===== config.mk =====
export PLATFORM = asap7
export DESIGN_NAME = instr_encoder
export DESIGN_NICKNAME = d
export VERILOG_FILES = /design/src/rtl/instr_encoder.sv
export SDC_FILE = /design/constraint.sdc
export NUM_CORES = 1
export LEC_CHECK = 0
export ABC_CLOCK_PERIOD_IN_PS = 516
export BUFFER_PORTS_ARGS = -buffer_cell BUFx2_ASAP7_75t_R
export CELL_PAD_IN_SITES_DETAIL_PLACEMENT = 0
export CELL_PAD_IN_SITES_GLOBAL_PLACEMENT = 1
export CORE_MARGIN = 2
export CORE_UTILIZATION = 27
export CORNER = TC
export DETAILED_ROUTE_END_ITERATION = 7
export PLACE_DENSITY = 0.64
export SYNTH_ARGS = -nofsm -noshare
export SYNTH_HDL_FRONTEND = slang
export SYNTH_SLANG_ARGS = --single-unit

===== constraint.sdc =====
# times in ps, capacitances in fF
create_clock -name clk -period 516 [get_ports clk]
set_input_delay 25.8 -clock clk [delete_from_list [all_inputs] [get_ports clk]]
set_output_delay 25.8 -clock clk [all_outputs]
set_load 3 [all_outputs]

===== src/rtl/instr_encoder.sv =====
// ============================================================================
// Module      : instr_encoder
// Description : Packs instruction fields into 32-bit words and streams them
//               into instruction memory, one session per start pulse, until
//               an EXIT word is written. Optional field legality checking is
//               enabled by defining INSTR_ENC_CHECK_EN.
//               Opcodes: Rtype=000, Itype=001, Mtype=010, Ctype=011; the Ctype
//               funct3 is in_funct4[2:0] (111=EXIT, 110=SYNC).
// Revision    : 1.0 - initial release
// ============================================================================
`default_nettype none

module instr_encoder #(
    parameter int ADDR_WIDTH = 10,
    parameter int DATA_WIDTH = 32
) (
    input  logic                  clk,
    input  logic                  rst,
    input  logic                  start,
    input  logic [ADDR_WIDTH-1:0] base_addr,
    input  logic                  in_valid,
    output logic                  in_ready,
    input  logic [2:0]            in_op,
    input  logic                  in_pred,
    input  logic [3:0]            in_funct4,
    input  logic [4:0]            in_rd,
    input  logic [4:0]            in_rs1,
    input  logic [4:0]            in_rs2,
    input  logic [13:0]           in_imm,
    output logic                  imem_we,
    output logic [ADDR_WIDTH-1:0] imem_addr,
    output logic [DATA_WIDTH-1:0] imem_wdata,
    input  logic                  imem_ready,
    output logic                  done,
    output logic [ADDR_WIDTH-1:0] count,
    output logic                  err
);

    localparam logic [2:0] c_OP_RTYPE = 3'b000;
    localparam logic [2:0] c_OP_MTYPE = 3'b010;
    localparam logic [2:0] c_OP_CTYPE = 3'b011;
    localparam logic [ADDR_WIDTH-1:0] c_ONE = {{(ADDR_WIDTH-1){1'b0}}, 1'b1};

    typedef enum logic [1:0] {
        S_IDLE   = 2'd0,
        S_ACCEPT = 2'd1,
        S_EMIT   = 2'd2,
        S_DONE   = 2'd3
    } state_t;

    state_t                  r_state;
    logic                    r_in_ready;
    logic                    r_we;
    logic [ADDR_WIDTH-1:0]   r_addr;
    logic [DATA_WIDTH-1:0]   r_wdata;
    logic                    r_done;
    logic [ADDR_WIDTH-1:0]   r_count;
    logic                    r_exit;

    logic [31:0]             w_word;
    logic [DATA_WIDTH-1:0]   w_word_ext;
    logic                    w_ctl_short;
    logic                    w_is_exit;

    // EXIT and SYNC carry no operands: only op, pred and funct4 survive.
    assign w_ctl_short = (in_op == c_OP_CTYPE) && (in_funct4[2:1] == 2'b11);
    assign w_is_exit   = (in_op == c_OP_CTYPE) && (in_funct4[2:0] == 3'b111);

    always_comb begin
        w_word        = '0;
        w_word[31:29] = in_op;
        w_word[28]    = in_pred;
        w_word[13:10] = in_funct4;
        if (in_op == c_OP_RTYPE) begin
            w_word[27:23] = in_rd;
            w_word[22:18] = in_rs1;
            w_word[9:5]   = in_rs2;
        end else if (!w_ctl_short) begin
            w_word[27:23] = in_rd;
            w_word[22:18] = in_rs1;
            w_word[17:14] = in_imm[13:10];
            w_word[9:0]   = in_imm[9:0];
        end
    end

    generate
        if (DATA_WIDTH > 32) begin : g_wide
            assign w_word_ext = {{(DATA_WIDTH-32){1'b0}}, w_word};
        end else begin : g_exact
            assign w_word_ext = w_word[DATA_WIDTH-1:0];
        end
    endgenerate

`ifdef INSTR_ENC_CHECK_EN
    logic r_err;
    logic w_illegal;

    assign w_illegal = (in_op > c_OP_CTYPE)
                    || ((in_op == c_OP_MTYPE) && (in_funct4 > 4'd1))
                    || ((in_op == c_OP_CTYPE) && (in_funct4[2:1] == 2'b10));
    assign err = r_err;

    always_ff @(posedge clk) begin
        if (rst || start) begin
            r_err <= 1'b0;
        end else if (r_state == S_ACCEPT && in_valid && w_illegal) begin
            r_err <= 1'b1;
        end
    end
`else
    logic w_illegal;

    assign w_illegal = 1'b0;
    assign err       = 1'b0;
`endif

    // start has priority over every state, including a pending EMIT.
    always_ff @(posedge clk) begin
        if (rst) begin
            r_state    <= S_IDLE;
            r_in_ready <= 1'b0;
            r_we       <= 1'b0;
            r_addr     <= '0;
            r_wdata    <= '0;
            r_done     <= 1'b0;
            r_count    <= '0;
            r_exit     <= 1'b0;
        end else if (start) begin
            r_state    <= S_ACCEPT;
            r_in_ready <= 1'b1;
            r_we       <= 1'b0;
            r_addr     <= base_addr;
            r_done     <= 1'b0;
            r_count    <= '0;
        end else begin
            case (r_state)
                S_ACCEPT: begin
                    if (in_valid && !w_illegal) begin
                        r_wdata    <= w_word_ext;
                        r_exit     <= w_is_exit;
                        r_we       <= 1'b1;
                        r_in_ready <= 1'b0;
                        r_state    <= S_EMIT;
                    end
                end
                S_EMIT: begin
                    if (imem_ready) begin
                        r_we   <= 1'b0;
                        r_addr <= r_addr + c_ONE;
                        if (r_count != {ADDR_WIDTH{1'b1}}) begin
                            r_count <= r_count + c_ONE;
                        end
                        if (r_exit) begin
                            r_state <= S_DONE;
                            r_done  <= 1'b1;
                        end else begin
                            r_state    <= S_ACCEPT;
                            r_in_ready <= 1'b1;
                        end
                    end
                end
                S_IDLE, S_DONE: begin
                    r_in_ready <= 1'b0;
                    r_we       <= 1'b0;
                end
                default: r_state <= S_IDLE;
            endcase
        end
    end

    assign in_ready   = r_in_ready;
    assign imem_we    = r_we;
    assign imem_addr  = r_addr;
    assign imem_wdata = r_wdata;
    assign done       = r_done;
    assign count      = r_count;

endmodule

`default_nettype wire


==> impl_metrics.csv, run 1 <==
group,metric,value,unit
route,via_count,3495,
cells_and_area,diodes,0,
clock_network,cts_sinks,58,
synth,yosysMostFrequentCell,"INVx1",
synth,synth.area.top_cells,"DFFHQNx1 (44%), AO32x1 (7.9%), INVx1 (7.4%), OR3x1 (3.9%), AND3x1 (3.7%)",
floorplanning,fp-row-count,43,
clock_network,ctsHtreeMaxLevel,3,
setup_path,crit_end,"imem_wdata[16]",
power_and_ir_drop,p_leak,47.5,nW
synth,synth_ff_type,"DFFHQNx1",
setup_path,cp_cell_sequence,"INVx1 -> OR4x1 -> AND2x2 -> AO32x1",
sta,fmax,2810,MHz
clock_network,cts_setup_buffers,0,
sta,maxSlewHeadroom,0.375,
global_route,grt_pass1_wl,1.74,mm
cells_and_area,drive_above_1_share,0.435,
sta,tns,0,ps
clock_network,cts_tree,"built",
synth,synth_top_area_frac,0.441,
global_route,grt.total_usage,0.0548,
setup_path,crit_path_max_incr_delay,105,ps
route,drt_iter0_drc,81,
power_and_ir_drop,p_per_area,5750,nW/µm²
synth,ys_types,27,
setup_path,rr_endpoint,"imem_wdata[16]",
setup_path,crit_buf_inv,1,
placement,place_congestion,0.539,
route,route.detailed.drc,0,
setup_path,reg2reg_slack,161,ps
synth,yosysSeqAreaShare,0.441,
placement,place_ws,165,ps
sta,period_share,0.689,
sta,worst_slew_pin_slew,200,ps
cells_and_area,fin_nets,516,
synth,synth_warnings,1,
setup_path,start_kind,"flop",
power_and_ir_drop,irDropWorstVdd,1670,µV
floorplanning,start_util,0.279,
synth,async_flop_share,0,
setup_path,worst-path-stages,4,
floorplanning,die_h,15.9,µm
clock_network,clk_pin_slew_worst_paths,22,ps
floorplanning,dieArea,253,µm²
hold_path,worstHoldPathCells,3,
route,antenna_left,0,
synth,synthesis.nets,358,
route,routed_wl,1.14,mm
synth,synth_area_per_cell,0.125,µm²
status,status,"complete, no violations",
run,max_cap_violations,0,
hold_path,hold_path_class,"primary input to flop",
synth,synth_top_area_cell,"DFFHQNx1",
power_and_ir_drop,finalPower,0.308,mW
setup_path,criticalPathCategory,"flop to flop",
clock_network,numCtsBuffers,9,
route,avgViaCountPerCell,6.30,
route,routedWlPerCell,2.05,µm
sta,min_period,355,ps
clock_network,clk_latency,61,ps
setup_path,cp-startpoint,"r_state[1]",
placement,placed_cell_area,47.2,µm²
sta,finalHoldViolCount,0,
sta,rsz0062_at_grt,"false",
setup_path,cp_top_family,"simple AND/OR/NAND/NOR gates",
floorplanning,ios,108,
global_route,grt_pass1_vias,3338,
global_route,grt_max_degree,34,
clock_network,clock_path_buffers,2,
synth,synth_common_cells,"INVx1 (65), DFFHQNx1 (58), AO32x1 (26)",
setup_path,r2r-start,"r_state[1]",
global_route,grt_overflow,0,
cells_and_area,area_delta_synth_final,39.8,%
setup_path,worstPathRequired,574,ps
sta,clock_skew,3.04,ps
synth,syn-cell-area,38.3,µm²
cells_and_area,postLayoutCellArea,53.6,µm²
setup_path,slowest_stage,"OR4x1",
setup_path,crit_fanout,23,
route,dr.pass1.iters,4,
placement,portBuffers,106,
synth,synth_cells,306,
synth,ys_ff_latch,58,
floorplanning,design.core.area,137,µm²
floorplanning,die_w,15.9,µm
setup_path,crit_arrival,414,ps
sta,final-setup-viol-count,0,
sta,report.final.slew_viol_count,0,
placement,dp.final_hpwl,842,µm
clock_network,cts_root_buffer,"BUFx4",
setup_path,end_kind,"flop",
sta,timing.final.ws_setup,161,ps
setup_path,r2r_cells,4,
==> layout make-up <==
type	count	area, µm²
Tie cell	1	0.0437
Sequential cell	58	16.9
Inverter	65	2.84
Fill cell	723	83.7
Multi-Input combinational cell	164	17.2
Clock inverter	2	0.146
Timing Repair Buffer	165	12.0
Clock buffer	14	1.95
Tap cell	86	2.51
==> kinds of logic after synthesis <==
family | after synthesis | share of synthesized area
flip-flops | 58 | 0.441
XOR/XNOR | 2 | 0.00837
other | 1 | 0.00114
AO/OA/AOI/OAI | 74 | 0.219
buffers and inverters | 83 | 0.110
AND/OR/NAND/NOR | 88 | 0.220
==> state kept, by name, summed over array words and instances, names as in the netlist <==
signal      cells
imem_wdata     32
count          10
imem_addr      10
r_state         2
done            1
imem_we         1
in_ready        1
r_exit          1
==> what timing repair did <==
item | CTS | global route
hold buffers | 55 | 4
endpoints found under the hold margin | 39 | 4
resized for setup | 0 | 0
==> metrics by stage <==
| step | utilization | hold WS, ps | cells |
|---|---|---|---|
| after global placement | 0.344 | 49.6 | 480 |
| after floorplan | - | 32.8 | 306 |
| after global routing | 0.390 | 0.0199 | 555 |
| final | 0.390 | 3.70 | 555 |
| after CTS | 0.388 | 0.367 | 551 |
| after detailed placement | 0.344 | 49.9 | 480 |
==> where the power goes <==
part / total (mW) / internal [mW] / switching [mW]
Clock: 0.125 / 0.0735 / 0.0519
Sequential: 0.141 / 0.138 / 0.00349
Combinational: 0.0416 / 0.0212 / 0.0204
==> worst min-delay path by stage <==
stage	startpoint	to	slack, ps
2_1_floorplan	in_rd[4]	imem_wdata[27]	33
3_3_place_gp	in_rd[3]	imem_wdata[26]	50
3_5_place_dp	in_rd[2]	imem_wdata[25]	50
4_1_cts	in_imm[12]	imem_wdata[16]	0.4
5_1_grt	in_imm[4]	imem_wdata[4]	0.02
6_report	in_imm[4]	imem_wdata[4]	4
==> cell usage in the layout (no fill, tap or decap), types with 8 or more instances in the layout <==
cell type / n
AND3x1: 16
AO21x1: 15
INVx1: 65
AND4x1: 9
OA211x2: 9
NAND2x1: 12
BUFx2: 166
NOR2x1: 8
OR3x1: 17
DFFHQNx1: 58
AO32x1: 26
AND5x1: 8
BUFx4: 9
==> worst register-to-register path: cells and delay by family (launching register included) <==
family / cells / stage delay [ps]
and+or+nand+nor: 2 / 174
buffers and inverters: 1 / 52
AOI/OAI and AO/OA: 1 / 45
DFF: 1 / 82
==> metal layers <==
layer / track usage / routed length, µm
M7: 0 / 0
M6: 0 / 0
M5: 0.0200 / 60
M4: 0.0469 / 178
M3: 0.0966 / 483
M2: 0.108 / 415
(Power assumes the default switching activity.)
==> run 2, diff against run 1 <==
ABC_CLOCK_PERIOD_IN_PS = 312   (was 516)
PLACE_DENSITY = 0.67   (was 0.64)
clock period = 312 ps   (was 516 ps; I/O delays follow)
==> run 2 against run 1 <==
  * Non-clock buffer count rose by 25
  * Clock power up 38%
  * Utilization increased by 1.1 points
  * Total power rose by 56%
  * Largest cell class unchanged
==> impl_metrics.csv, run 2 (same netlist as run 1, synthesis figures left out) <==
group,metric,value,unit
route,drt_iter0_drc,128,
sta,report.final.slew_viol_count,0,
clock_network,cts_tree,"built",
clock_network,cts_resized,0,
clock_network,ctsHtreeMaxLevel,3,
clock_network,clock_path_buffers,2,
global_route,grt_pass1_wl,1.78,mm
route,routedWlPerCell,1.99,µm
placement,portBuffers,106,
sta,finalHoldViolCount,0,
placement,place_congestion,0.550,
power_and_ir_drop,irDropWorstVdd,2280,µV
route,avgViaCountPerCell,6.17,
power_and_ir_drop,p_leak,48.9,nW
route,m2_length,412,µm
cells_and_area,postLayoutCellArea,55.1,µm²
setup_path,end_kind,"flop",
sta,period_share,0.870,
setup_path,cp-startpoint,"count[1]",
route,route.m4.wl,181,µm
run,max_cap_violations,0,
sta,timing.final.ws_setup,40.6,ps
clock_network,clk_pin_slew_worst_paths,20,ps
route,via_count,3573,
global_route,grt_max_degree,23,
cells_and_area,largest_reg_flops,32,
hold_path,hold_path_class,"primary input to flop",
setup_path,crit_arrival,333,ps
placement,dp.final_hpwl,848,µm
cells_and_area,regArea,16.9,µm²
global_route,grt_overflow,0,
hold_path,holdCritStartpoint,"base_addr[2]",
placement,placed_cell_area,47.7,µm²
cells_and_area,mostFrequentLayoutCells,"BUFx2 (186), INVx1 (65), DFFHQNx1 (58), AO32x1 (26), OR3x1 (17)",
sta,rsz0062_at_grt,"false",
global_route,grt.total_usage,0.0559,
sta,fmax,3680,MHz
clock_network,cts_root_buffer,"BUFx4",
cells_and_area,final_common_cell,"BUFx2",
setup_path,start_kind,"flop",
sta,clock_skew,3.26,ps
sta,maxSlewHeadroom,0.743,
power_and_ir_drop,p_per_area,8760,nW/µm²
floorplanning,ios,108,
route,wl_m3,497,µm
route,dr.pass1.iters,3,
sta,min_period,271,ps
global_route,grt_pass1_vias,3477,
floorplanning,dieArea,253,µm²
floorplanning,start_util,0.279,
setup_path,crit_fanout,7,
route,antenna_left,0,
cells_and_area,multi_input_area,17.2,µm²
setup_path,criticalPathCategory,"flop to flop",
clock_network,cts_sinks,58,
cells_and_area,drive_above_1_share,0.462,
setup_path,worstPathRequired,374,ps
floorplanning,die_h,15.9,µm
setup_path,reg2reg_slack,41,ps
cells_and_area,fin_nets,541,
status,status,"complete, no violations",
floorplanning,fp-row-count,43,
placement,place_ws,37.9,ps
cells_and_area,area_delta_synth_final,43.6,%
route,route.detailed.drc,0,
cells_and_area,diodes,0,
setup_path,r2r-start,"count[1]",
clock_network,numCtsBuffers,9,
cells_and_area,nFillCells,704,
floorplanning,design.core.area,137,µm²
clock_network,clk_latency,62,ps
sta,tns,0,ps
route,routed_wl,1.15,mm
sta,worst_slew_pin_slew,82.3,ps
sta,final-setup-viol-count,0,
floorplanning,die_w,15.9,µm
==> run 2: worst paths after layout <==
kind | endpoint | cells after the start
worst min register to register | count[9] | 1
worst min-delay path | imem_addr[2] | 4
worst max-delay path | count[8] | 4
worst max register to register | count[8] | 4
==> run 2: where the power goes <==
group          switching [mW]  internal [mW]  leakage (nW)
sequential            0.00436          0.228          12.8
combinational          0.0369         0.0398          34.1
clock                  0.0813         0.0916          2.04
==> run 2: per-layer routing <==
metal  GRT usage  vias up  part of all wire
M1             -     1448                 -
M2         0.108     1847              0.36
M3         0.101      218              0.43
M4        0.0494       60              0.16
M5        0.0189        0             0.053
M6             0        0                 0
M7             0        -                 0
==> run 2: cell type report <==
type,count,area share
sequential,58,0.307
inverter,65,0.0516
tie,1,0.000794
timing repair buffer,190,0.253
multi-input combinational,164,0.312
tap,86,0.0455
clock inverter,1,0.00132
clock buffer,14,0.0289
==> run 2: metrics by stage <==
stage / total power, mW / std cells / utilization / hold slack [ps]
3_5_place_dp: 0.301 / 486 / 0.348 / 39.5
2_1_floorplan: 0.278 / 306 / - / 22.6
3_3_place_gp: 0.301 / 486 / 0.348 / 39.3
4_1_cts: 0.485 / 576 / 0.399 / 0.935
5_1_grt: 0.498 / 579 / 0.401 / 0.334
6_report: 0.482 / 579 / 0.401 / 3.12
==> run 2: worst max-delay path, cell delays in order, from the launching register on <==
cell	delay, ps
DFFHQNx1	68
OR5x1	64
OR5x1	75
OR4x1	44
AND3x2	19
==> run 2: repair_timing <==
| action | CTS | global route |
|---|---|---|
| endpoints found under the hold margin | 44 | 3 |
| hold buffers | 75 | 3 |
| setup buffers | 0 | 0 |
==> run 3, diff against run 2 <==
ABC_CLOCK_PERIOD_IN_PS = 310   (was 312)
PLACE_DENSITY = 0.64   (was 0.67)
clock period = 310 ps   (was 312 ps; I/O delays follow)
==> run 3 against run 2 <==
  * Design area decreased by 0.19%
  * Worst setup slack worse by 6.2 ps
  * First-iteration DRC count is 27% lower
  * Highest routed layer unchanged
==> impl_metrics.csv, run 3 (same netlist as run 1, synthesis figures left out) <==
group,metric,value,unit
route,routedWlPerCell,1.98,µm
placement,dp.final_hpwl,865,µm
floorplanning,dieArea,253,µm²
global_route,grt_pass1_vias,3443,
sta,maxSlewHeadroom,0.746,
global_route,grt_pass1_wl,1.76,mm
setup_path,end_kind,"flop",
setup_path,crit_path_max_incr_delay,76,ps
cells_and_area,diodes,0,
route,route.detailed.drc,0,
sta,tns,0,ps
floorplanning,ios,108,
placement,portBuffers,106,
setup_path,crit_arrival,333,ps
power_and_ir_drop,combinationalPowerShare,0.160,
sta,min_period,276,ps
setup_path,cp_cell_sequence,"OR5x1 -> OR5x1 -> OR4x1 -> AND3x2",
clock_network,ctsHtreeMaxLevel,3,
clock_network,clk_latency,61,ps
clock_network,clk_pin_slew_worst_paths,20,ps
power_and_ir_drop,p_per_area,8710,nW/µm²
status,status,"complete, no violations",
floorplanning,fp-row-count,43,
setup_path,start_kind,"flop",
power_and_ir_drop,finalPower,0.479,mW
cells_and_area,mostFrequentLayoutCells,"BUFx2 (183), INVx1 (65), DFFHQNx1 (58), AO32x1 (26), OR3x1 (17)",
power_and_ir_drop,irDropWorstVdd,2640,µV
cells_and_area,fin_nets,540,
hold_path,holdCritStartpoint,"base_addr[1]",
setup_path,r2r-start,"count[1]",
clock_network,numCtsBuffers,9,
floorplanning,design.core.area,137,µm²
run,max_cap_violations,0,
clock_network,cts_tree,"built",
sta,finalHoldViolCount,0,
global_route,grt.total_usage,0.0555,
sta,period_share,0.889,
power_and_ir_drop,switchingPower,0.122,mW
global_route,grt_overflow,0,
cells_and_area,largest_reg_flops,32,
setup_path,slowest_stage,"OR5x1",
cells_and_area,area_delta_synth_final,43.3,%
cells_and_area,final_common_cell,"BUFx2",
floorplanning,start_util,0.279,
placement,place_congestion,0.537,
route,antenna_left,0,
floorplanning,die_h,15.9,µm
route,drt_iter0_drc,93,
power_and_ir_drop,clockPowerShare,0.350,
setup_path,criticalPathCategory,"flop to flop",
sta,rsz0062_at_grt,"false",
sta,worst_slew_pin_slew,81.2,ps
floorplanning,die_w,15.9,µm
power_and_ir_drop,p_int,0.357,mW
sta,report.final.slew_viol_count,0,
setup_path,crit_top_cell,"OR5x1",
cells_and_area,drive_above_1_share,0.461,
global_route,grt_max_degree,23,
sta,clock_skew,3.05,ps
setup_path,worstPathRequired,368,ps
clock_network,clock_path_buffers,2,
power_and_ir_drop,swShare,0.254,
setup_path,crit_fanout,7,
clock_network,cts_sinks,58,
sta,fmax,3630,MHz
sta,final-setup-viol-count,0,
clock_network,cts_root_buffer,"BUFx4",
setup_path,cp-startpoint,"count[1]",
hold_path,hold_path_class,"primary input to flop",
clock_network,cts_setup_buffers,0,
power_and_ir_drop,power_frac_seq,0.489,
route,routed_wl,1.15,mm
route,via_count,3586,
route,dr.pass1.iters,3,
power_and_ir_drop,p_leak,48.8,nW
route,avgViaCountPerCell,6.20,
[run 3: cell count changes in the layout (fill, tap and decap cells not counted)]
cell,before,now
BUFx10,2,1
BUFx2,186,183
BUFx3,6,7
BUFx4f,1,3
[run 3: stage by stage]
step | instances | hold slack (ps) | instance area [µm²] | utilization | setup slack, ps
global route | 578 | 0.164 | 55.0 | 0.400 | 27.0
finish | 578 | 3.99 | 55.0 | 0.400 | 34.4
detailed placement | 487 | 39.5 | 47.8 | 0.348 | 36.0
floorplan | 306 | 22.5 | 38.3 | - | 48.1
global placement | 487 | 39.2 | 47.8 | 0.348 | 38.0
CTS | 577 | 2.06 | 54.9 | 0.400 | 35.5
[run 3: worst max-delay path: cells and delay by family (launching register included)]
kind,cells,cell delay (ps)
flops,1,68
simple gates,4,204
[run 3: repair_timing]
item | in CTS | in global routing
resized for setup | 0 | 0
hold buffers | 75 | 1
endpoints found under the hold margin | 44 | 1
[run 3: worst paths after layout]
check,depth (start not counted),end,slack (ps)
worst min register to register,1,count[9],62
worst min-delay path,4,imem_addr[1],4
worst max register to register,4,count[8],34
worst max-delay path,4,count[8],34
[run 3: power groups by stage]
| stage | Sequential [mW] | Clock, mW | Combinational (mW) |
|---|---|---|---|
| global placement | 0.243 | 0 | 0.0601 |
| detailed placement | 0.243 | 0 | 0.0604 |
| floorplan | 0.242 | 0 | 0.0373 |
| global route | 0.234 | 0.180 | 0.0811 |
| finish | 0.234 | 0.168 | 0.0766 |
| CTS | 0.234 | 0.172 | 0.0770 |
[run 3: area by class of cell]
type / instances / area, µm²
inverters: 65 / 2.84
clock inverters: 1 / 0.0729
clock buffers: 14 / 1.55
well taps: 86 / 2.51
tie cells: 1 / 0.0437
repair buffers: 189 / 13.9
flip-flops and latches: 58 / 16.9
multi-input cells: 164 / 17.2
fillers: 706 / 82.3
[run 3: per-layer routing]
layer,routed length [µm],vias to the layer above,share of wire,GRT usage
M7,0,-,0,0
M4,173,56,0.15,0.0434
M2,442,1870,0.39,0.115
M5,61,0,0.053,0.0223
M1,-,1446,-,-
M3,469,214,0.41,0.0945
M6,0,0,0,0
